**config.mk**
```make
export PLATFORM = ihp-sg13g2
export DESIGN_NAME = xbar_arbiter
export DESIGN_NICKNAME = d
export VERILOG_FILES = /design/src/rtl/xbar_arbiter.sv
export SDC_FILE = /design/constraint.sdc
export NUM_CORES = 1
export LEC_CHECK = 0
export BUFFER_PORTS_ARGS = -buffer_cell sg13g2_buf_2
export CAP_MARGIN = 10
export CORE_MARGIN = 17
export CORE_UTILIZATION = 42
export CTS_CLUSTER_SIZE = 8
export DETAILED_ROUTE_END_ITERATION = 10
export PLACE_DENSITY = 0.85
export SYNTH_ARGS = -nofsm -noshare
export SYNTH_HDL_FRONTEND = slang
export SYNTH_SLANG_ARGS = --single-unit
export TNS_END_PERCENT = 50
```
**constraint.sdc**
```tcl
create_clock -name clk -period 5.9 [get_ports clk]
set_input_delay 0.885 -clock clk [delete_from_list [all_inputs] [get_ports clk]]
set_output_delay 0.885 -clock clk [all_outputs]
set_load 0.05 [all_outputs]
```
**src/rtl/xbar_arbiter.sv**
```systemverilog
// Round-robin arbiter sharing one crossbar slave path between bus masters.
// One transaction in flight; decode errors and timeouts answered locally.
module xbar_arbiter #(
  parameter int NUM_MASTERS = 2,
  parameter int DATA_W      = 64,
  parameter int TIMEOUT     = 255
) (
  input  logic                            clk,
  input  logic                            reset,
  input  logic [NUM_MASTERS-1:0]          m_a_valid,
  output logic [NUM_MASTERS-1:0]          m_a_ready,
  input  logic [NUM_MASTERS-1:0]          m_a_write,
  input  logic [NUM_MASTERS*64-1:0]       m_a_address,
  input  logic [NUM_MASTERS*DATA_W-1:0]   m_a_data,
  input  logic [NUM_MASTERS*DATA_W/8-1:0] m_a_mask,
  output logic [NUM_MASTERS-1:0]          m_d_valid,
  input  logic [NUM_MASTERS-1:0]          m_d_ready,
  output logic [DATA_W-1:0]               m_d_data,
  output logic                            m_d_error,
  output logic                            s_a_valid,
  input  logic                            s_a_ready,
  output logic                            s_a_write,
  output logic [63:0]                     s_a_address,
  output logic [DATA_W-1:0]               s_a_data,
  output logic [DATA_W/8-1:0]             s_a_mask,
  input  logic [5:0]                      pma_chip_sel,
  input  logic                            s_d_valid,
  output logic                            s_d_ready,
  input  logic [DATA_W-1:0]               s_d_data,
  input  logic                            s_d_error
);

  localparam int GW = $clog2(NUM_MASTERS);
  localparam int MW = DATA_W / 8;
  localparam logic [7:0] TO_LAST = 8'(TIMEOUT - 1);
  localparam logic [GW-1:0] LAST_INIT = GW'(NUM_MASTERS - 1);

  typedef enum logic [2:0] {
    IDLE, DECODE, REQ, WAIT, RESP
  } state_t;

  state_t state, state_nx;
  logic [GW-1:0] last_grant, grant, win;
  logic [7:0] cnt;
  logic any_valid, expired, accept;
  logic resp_load, resp_err;
  logic [DATA_W-1:0] resp_data;

  // nearest valid master after last_grant wins; scan far-to-near
  always_comb begin
    win = last_grant;
    any_valid = 1'b0;
    for (int k = NUM_MASTERS; k >= 1; k--) begin
      int s;
      s = int'(last_grant) + k;
      if (s >= NUM_MASTERS) s = s - NUM_MASTERS;
      if (m_a_valid[GW'(s)]) begin
        win = GW'(s);
        any_valid = 1'b1;
      end
    end
  end

  assign expired = (cnt >= TO_LAST);

  always_comb begin
    state_nx  = state;
    m_a_ready = '0;
    m_d_valid = '0;
    s_a_valid = 1'b0;
    s_d_ready = 1'b0;
    accept    = 1'b0;
    resp_load = 1'b0;
    resp_err  = 1'b1;
    resp_data = '0;
    unique case (state)
      IDLE: begin
        s_d_ready = 1'b1;
        if (any_valid) begin
          m_a_ready[win] = 1'b1;
          accept = 1'b1;
          state_nx = DECODE;
        end
      end
      DECODE: begin
        s_d_ready = 1'b1;
        if (pma_chip_sel == 6'd0) begin
          resp_load = 1'b1;
          state_nx = RESP;
        end else begin
          state_nx = REQ;
        end
      end
      REQ: begin
        s_a_valid = 1'b1;
        s_d_ready = 1'b1;
        if (s_a_ready) begin
          state_nx = WAIT;
        end else if (expired) begin
          resp_load = 1'b1;
          state_nx = RESP;
        end
      end
      WAIT: begin
        s_d_ready = 1'b1;
        if (s_d_valid) begin
          resp_load = 1'b1;
          resp_err  = s_d_error;
          resp_data = s_d_data;
          state_nx  = RESP;
        end else if (expired) begin
          resp_load = 1'b1;
          state_nx = RESP;
        end
      end
      RESP: begin
        m_d_valid[grant] = 1'b1;
        if (m_d_ready[grant]) state_nx = IDLE;
      end
      default: state_nx = IDLE;
    endcase
    // outputs fall to their reset values while reset is held
    if (reset) begin
      m_a_ready = '0;
      s_d_ready = 1'b0;
      accept    = 1'b0;
    end
  end

  always_ff @(posedge clk or posedge reset) begin
    if (reset) begin
      state       <= IDLE;
      last_grant  <= LAST_INIT;
      grant       <= '0;
      cnt         <= '0;
      s_a_write   <= 1'b0;
      s_a_address <= '0;
      s_a_data    <= '0;
      s_a_mask    <= '0;
      m_d_data    <= '0;
      m_d_error   <= 1'b0;
    end else begin
      state <= state_nx;
      if (accept) begin
        grant       <= win;
        s_a_write   <= m_a_write[win];
        s_a_address <= m_a_address[int'(win)*64 +: 64];
        s_a_data    <= m_a_data[int'(win)*DATA_W +: DATA_W];
        s_a_mask    <= m_a_mask[int'(win)*MW +: MW];
      end
      if (state == DECODE) begin
        cnt <= '0;
      end else if ((state == REQ || state == WAIT) && cnt != 8'hFF) begin
        cnt <= cnt + 8'd1;
      end
      if (resp_load) begin
        m_d_data  <= resp_data;
        m_d_error <= resp_err;
      end
      if (state == RESP && m_d_ready[grant]) last_grant <= grant;
    end
  end

endmodule

```
==> results of run 1 <==
## layer usage
layer	share of wire (%)	track usage [%]
Metal3	42	16.35
Metal4	4.1	0.3085
Metal5	0	0
Metal2	54	28.04
## cells in the mapped netlist (all sizes together)
master and number:
and2 4, or2 2, dfrbpq 215, nor2 14, a22oi 1, a21oi 143
nand3b 1, nand3 7, a21o 3, a221oi 1, nor4 1, or4 1
nand2b 4, nor3 3, nor2b 140, inv 73, o21ai 208, nand2 207
and3 1, xnor2 2, mux2 3, buf 84, nand4 6
## state kept, by name (all words and copies together), names as in the netlist
name         count
m_d_data        64
s_a_address     64
s_a_data        64
cnt              8
s_a_mask         8
state            3
grant            1
last_grant       1
m_d_error        1
s_a_write        1
## area by class of cell
cell class	count	area (um2)	area share (%)
Clock buffer	33	1388	5.552
Clock inverter	1	5.443	0.02177
Timing Repair Buffer	710	6167	24.67
Multi-Input combinational cell	752	6508	26.03
Sequential cell	215	10530	42.13
Inverter	73	397.4	1.589
## worst max-delay path by stage
stage	slack [ns]	startpoint	end	cells after the start
after floorplan	1.17	reset	cnt[0]$_DFFE_PP0P_	1
after global placement	3.10	m_a_valid[0]	s_a_data[35]$_DFFE_PP0P_	11
after detailed placement	3.08	m_a_valid[0]	s_a_data[35]$_DFFE_PP0P_	11
final	3.36	reset	m_a_ready[0]	6
after CTS	3.36	reset	m_a_ready[0]	6
after global routing	3.27	m_a_valid[0]	s_a_data[56]$_DFFE_PP0P_	10
## cell usage in the layout (no fill, tap or decap), types with 5 or more instances in the layout
| cell | count |
|---|---|
| a21oi_1 | 143 |
| buf_1 | 151 |
| buf_16 | 28 |
| buf_2 | 559 |
| buf_8 | 5 |
| dfrbpq_1 | 215 |
| inv_1 | 74 |
| nand2_1 | 207 |
| nand3_1 | 7 |
| nand4_1 | 6 |
| nor2_1 | 13 |
| nor2b_1 | 140 |
| o21ai_1 | 208 |
## metrics by stage
stage | util (%) | instances | power, mW
2_1_floorplan | - | 1124 | 4.927
3_3_place_gp | 55.39 | 1750 | 5.712
3_5_place_dp | 55.39 | 1750 | 5.779
4_1_cts | 58.65 | 1784 | 6.943
5_1_grt | 58.65 | 1784 | 7.193
6_report | 58.65 | 1784 | 6.924
## worst reg2reg max path, stage by stage (launching register included)
cell and delay (ns):
dfrbpq_1 0.23, xnor2_1 0.41, buf_1 0.29, buf_1 0.23, buf_1 0.17, buf_1 0.14, buf_1 0.14, buf_1 0.14
a21oi_1 0.10, o21ai_1 0.09
## power by group through the flow
stage / clock, mW / sequential (mW) / combinational [mW]
final: 1.16 / 3.18 / 2.59
after global routing: 1.22 / 3.23 / 2.74
after CTS: 1.17 / 3.18 / 2.59
after detailed placement: 0 / 3.19 / 2.59
after global placement: 0 / 3.17 / 2.54
after floorplan: 0 / 4.28 / 0.645
## cell families (layout without fill, tap and decap cells)
| group | count (synthesis) | in the layout | share of synthesized area, % |
|---|---|---|---|
| flip-flops | 215 | 215 | 57.19 |
| buffers and inverters | 157 | 817 | 7.477 |
| AND/OR/NAND/NOR | 391 | 391 | 17.25 |
| multiplexers | 3 | 3 | 0.2955 |
| XOR/XNOR | 2 | 2 | 0.1576 |
| AO/OA/AOI/OAI | 356 | 356 | 17.63 |
==> metrics.yaml, run 1 <==
critical_path:
  worstPathRequired_ns: 5.02
  r2r_slack_ns: 3.84
  reg2regPathDepth: 9
  crit_arrival_ns: 1.66
  path_cells: "buf_2 > nor2_1 > nand3_1 > buf_1 > nor2_1 > buf_2"
  worstSetupStartpointType: "input port"
  crit_path_end_kind: "output pin"
  path_max_fanout: 7
  cp_top_family: "buffers and inverters"
  worst_r2r_endpoint: "s_a_data[34]$_DFFE_PP0P_"
  crit_type: "in2out"
  cp_slowest_stage_delay_ns: 0.19
  critPathBufInv: 3
  r2r_start: "last_grant$_DFFE_PP1P_"
  crit_slowest_cell: "buf_1"
logic_synthesis:
  synth_area_um2: 18420
  syn_avg_cell_area_um2: 16.39
  syn_inst: 1124
  synth.top_cells.by_area: "dfrbpq_1, o21ai_1, nand2_1, a21oi_1, nor2b_1"
  yosysSeqAreaShare_pct: 57.19
  synth_top_area_cell: "dfrbpq_1"
  synth_fp_nets: 1477
  ys_ff_latch: 215
  synth.distinct_cells: 29
  yosysTopAreaCellShare_pct: 57.19
  synth_warnings: 1
place:
  postPlaceCellArea_um2: 23610
  hpwl_mm: 44.09
  routabilityCongestion: 0.6127
  numPortBuffers: 559
  place_ws_ns: 3.081
routing:
  metal3_length_mm: 21.60
  vias: 10140
  drc: 0
  wl_mm: 51.76
  wl_metal4_mm: 2.148
  routedWlPerCell_um: 29.02
  via_per_inst: 5.682
  wirelength_metal2_mm: 28.01
  drt_pre_antenna_iters: 4
  drtIter0Drc: 735
  drtAntennaViolNets: 0
timing:
  fmaxAchievable_mhz: 393.1
  slew_headroom_pct: 80.89
  slew_viol_final: 0
  holdWs_ns: 0.2814
  skew_ns: 0.008192
  setup_ws_ns: 3.356
  drv_fanout: 0
  rsz0062_at_grt: "false"
  fin_setup_tns_ns: 0
  fin_crit_ns: 2.544
  fin_crit_sh_pct: 43.12
  worstMarginPinSlew_ns: 0.4791
  hold_viol_final: 0
  final-setup-viol-count: 0
floorplanning:
  io_pins: 561
  core_um2: 42620
  die_w_um: 243.4
  rows: 54
  taps: 0
  fp.dieArea_um2: 59250
  initial_core_util_pct: 43.21
  dieHeight_um: 243.4
grt:
  grt_usage_pct: 10.86
  grt_pass1_vias: 10050
  grt_pass1_wl_mm: 74.17
  grt_max_degree: 9
  grt_antenna_before_repair: 0
  gr-total-overflow: 0
clock_tree:
  cts.repair.resized: 0
  cts_hold_buf: 0
  clock_latency_ns: 0.30
  cts.path.max_buffers: 3
  cts_buffers: 32
  cts.sinks: 215
  clk_pin_slew_ns: 0.03
  htree_levels: 2
  postCtsSetupRepairBufs: 0
  root_buffer: "buf_8"
  tritoncts: "built"
power_and_ir_drop:
  combPwrFrac_pct: 37.4
  p_seq_share_pct: 45.9
  leakage_nw: 1273
  pwr-share-clk_pct: 16.7
  sw_frac_of_total_pct: 36.40
  ir_drop_v: 0.003840
  p_int_mw: 4.402
  p_per_area_nw_per_um2: 277.0
  p_switching_mw: 2.521
worst_hold_path:
  hp-class: "reg2reg"
  hold_start: "s_a_data[5]$_DFFE_PP0P_"
  whs_endpoint: "s_a_data[5]$_DFFE_PP0P_"
  hold_depth: 2
job:
  max_cap_violations: 0
cells_and_area:
  antenna_cells: 0
  nNetsFinal: 2137
  filler_cell_count: 2303
  synthToLayoutAreaGrowth_pct: 35.73
  drive_above_1_share_pct: 33.30
  final_area_um2: 25000
status:
  status: "completed"
No activity file was read; power rests on OpenSTA's default activity.
==> run 2: changes to the inputs <==
- PLACE_DENSITY: 0.85 -> 0.88
- clock period: 5.9 -> 2.3 ns (I/O delays scaled with it)
==> metrics.yaml, run 2 (synthesis gave the netlist of run 1 again) <==
timing:
  drv_fanout: 0  # unchanged
  rsz0062_at_grt: "false"
  fmaxAchievable_mhz: 516.1
  hold_viol_final: 0  # unchanged
  worstMarginPinSlew_ns: 0.4409  # -0.03819 ns
  fin_setup_tns_ns: 0  # unchanged
  fin_crit_sh_pct: 84.24
  slew_viol_final: 0  # unchanged
  slew_headroom_pct: 82.41  # +1.5 points
  fin_crit_ns: 1.938
  final-setup-viol-count: 0  # unchanged
  skew_ns: 0.01174  # +0.003551 ns
grt:
  grt_pass1_wl_mm: 75.59  # +1.9%
  grt_pass1_vias: 10340  # +2.9%
  grt_usage_pct: 11.08  # +0.22 points
  grt_max_degree: 9  # unchanged
  grt_antenna_before_repair: 0  # unchanged
  gr-total-overflow: 0  # unchanged
clock_tree:
  cts_buffers: 32  # unchanged
  postCtsSetupRepairBufs: 0  # unchanged
  clock_latency_ns: 0.30  # about the same
  clk_pin_slew_ns: 0.03  # about the same
  htree_levels: 2  # unchanged
  cts.sinks: 215  # unchanged
  cts.repair.resized: 0  # unchanged
  cts.path.max_buffers: 3  # unchanged
  cts_hold_buf: 0  # unchanged
  root_buffer: "buf_8"
  tritoncts: "built"
worst_hold_path:
  whs_endpoint: "m_d_data[57]$_DFFE_PP0P_"
  hold_start: "s_d_data[57]"
  hp-class: "in2reg"
  hold_depth: 3  # +1
power_and_ir_drop:
  p_per_area_nw_per_um2: 708.4  # +160%
  leakage_nw: 1296  # +1.8%
  ir_drop_v: 0.009922  # +160%
critical_path:
  r2r_slack_ns: 0.66  # -3.18 ns
  crit_type: "reg2out"
  worstSetupStartpointType: "flop"
  r2r_start: "state[2]$_DFFE_PP0P_"
  reg2regPathDepth: 9  # unchanged
  crit_path_end_kind: "output pin"
  path_max_fanout: 8  # +1
  worstPathRequired_ns: 1.96  # -3.06 ns
  crit_arrival_ns: 1.59  # -0.07 ns
  worst_r2r_endpoint: "s_a_address[44]$_DFFE_PP0P_"
routing:
  vias: 10440  # +3.0%
  drc: 0  # unchanged
  routedWlPerCell_um: 29.54  # +1.8%
  drtIter0Drc: 710  # -3.4%
  wl_mm: 53.00  # +2.4%
  drt_pre_antenna_iters: 5  # +1
  drtAntennaViolNets: 0  # unchanged
  via_per_inst: 5.818  # +2.4%
cells_and_area:
  filler_cell_count: 2192  # -4.8%
  nNetsFinal: 2147  # +0.47%
  final_util_pct: 58.94  # +0.29 points
  layout_common_cells: "buf_2, dfrbpq_1, o21ai_1"
  drive_above_1_share_pct: 34.17  # +0.87 points
  final_common_cell: "buf_2"
  multi_input_area_um2: 6508  # unchanged
  synthToLayoutAreaGrowth_pct: 36.39
  final_cell_count_no_fill: 1794  # +0.56%
  antenna_cells: 0  # unchanged
  top_regs: "m_d_data x64, s_a_address x64, s_a_data x64"
  seqCellArea_um2: 10530  # unchanged
floorplanning:
  dieHeight_um: 243.4  # unchanged
  rows: 54  # unchanged
  initial_core_util_pct: 43.21  # unchanged
  io_pins: 561  # unchanged
  core_um2: 42620  # unchanged
  fp.dieArea_um2: 59250  # unchanged
  die_w_um: 243.4  # unchanged
  taps: 0  # unchanged
place:
  routabilityCongestion: 0.6142  # +0.24%
  hpwl_mm: 44.88  # +1.8%
  numPortBuffers: 559  # unchanged
  dp_cells: 1760  # +0.57%
status:
  status: "completed"
job:
  max_cap_violations: 0  # unchanged
run 2: per-stage QoR:
stage | power [mW] | instance area [um2] | hold WS (ns) | setup slack [ns]
finish | 17.80 | 25120 | 0.2065 | 0.3625
detailed placement | 14.85 | 23730 | 0.2754 | 0.6222
global route | 18.45 | 25120 | 0.1797 | 0.2579
global placement | 14.64 | 23730 | 0.2713 | 0.6765
floorplan | 12.58 | 18420 | 0.2722 | 0.4465
CTS | 17.82 | 25120 | 0.1764 | 0.3728
run 2: final cells by class:
| class | count | share of cell area, % |
|---|---|---|
| Sequential cell | 215 | 41.93 |
| Clock buffer | 33 | 5.525 |
| Inverter | 73 | 1.603 |
| Clock inverter | 1 | 0.02167 |
| Timing Repair Buffer | 720 | 25.01 |
| Multi-Input combinational cell | 752 | 25.91 |
run 2: where the power goes:
group          total [mW]  switching (mW)  internal (mW)
logic                6.67            4.84           1.83
registers            8.18           0.614           7.57
clock network        2.95            1.03           1.92
total                17.8            6.48           11.3
run 2: how the worst max path moves through the flow:
stage | start | to | cells after the start
after floorplan | reset | m_a_ready[0] | 6
after global placement | reset | m_a_ready[1] | 6
after detailed placement | pma_chip_sel[4] | m_d_data[9]$_DFFE_PP0P_ | 7
after CTS | state[2]$_DFFE_PP0P_ | m_a_ready[1] | 6
after global routing | state[2]$_DFFE_PP0P_ | m_a_ready[1] | 6
final | state[2]$_DFFE_PP0P_ | m_a_ready[1] | 6
run 2: metal layers:
metal | track usage, % | wire, um | up-vias
Metal2 | 28.48 | 27960 | 4863
Metal4 | 0.2864 | 2569 | 2
Metal3 | 16.80 | 22460 | 377
Metal5 | 0 | 7 | -
Metal1 | - | - | 5195
run 2: critical path, stage by stage (launching register included):
cell and delay (ns):
dfrbpq_1 0.18, buf_1 0.15, nor2_1 0.18, nand3_1 0.15, buf_1 0.22, nor2_1 0.20, buf_2 0.21
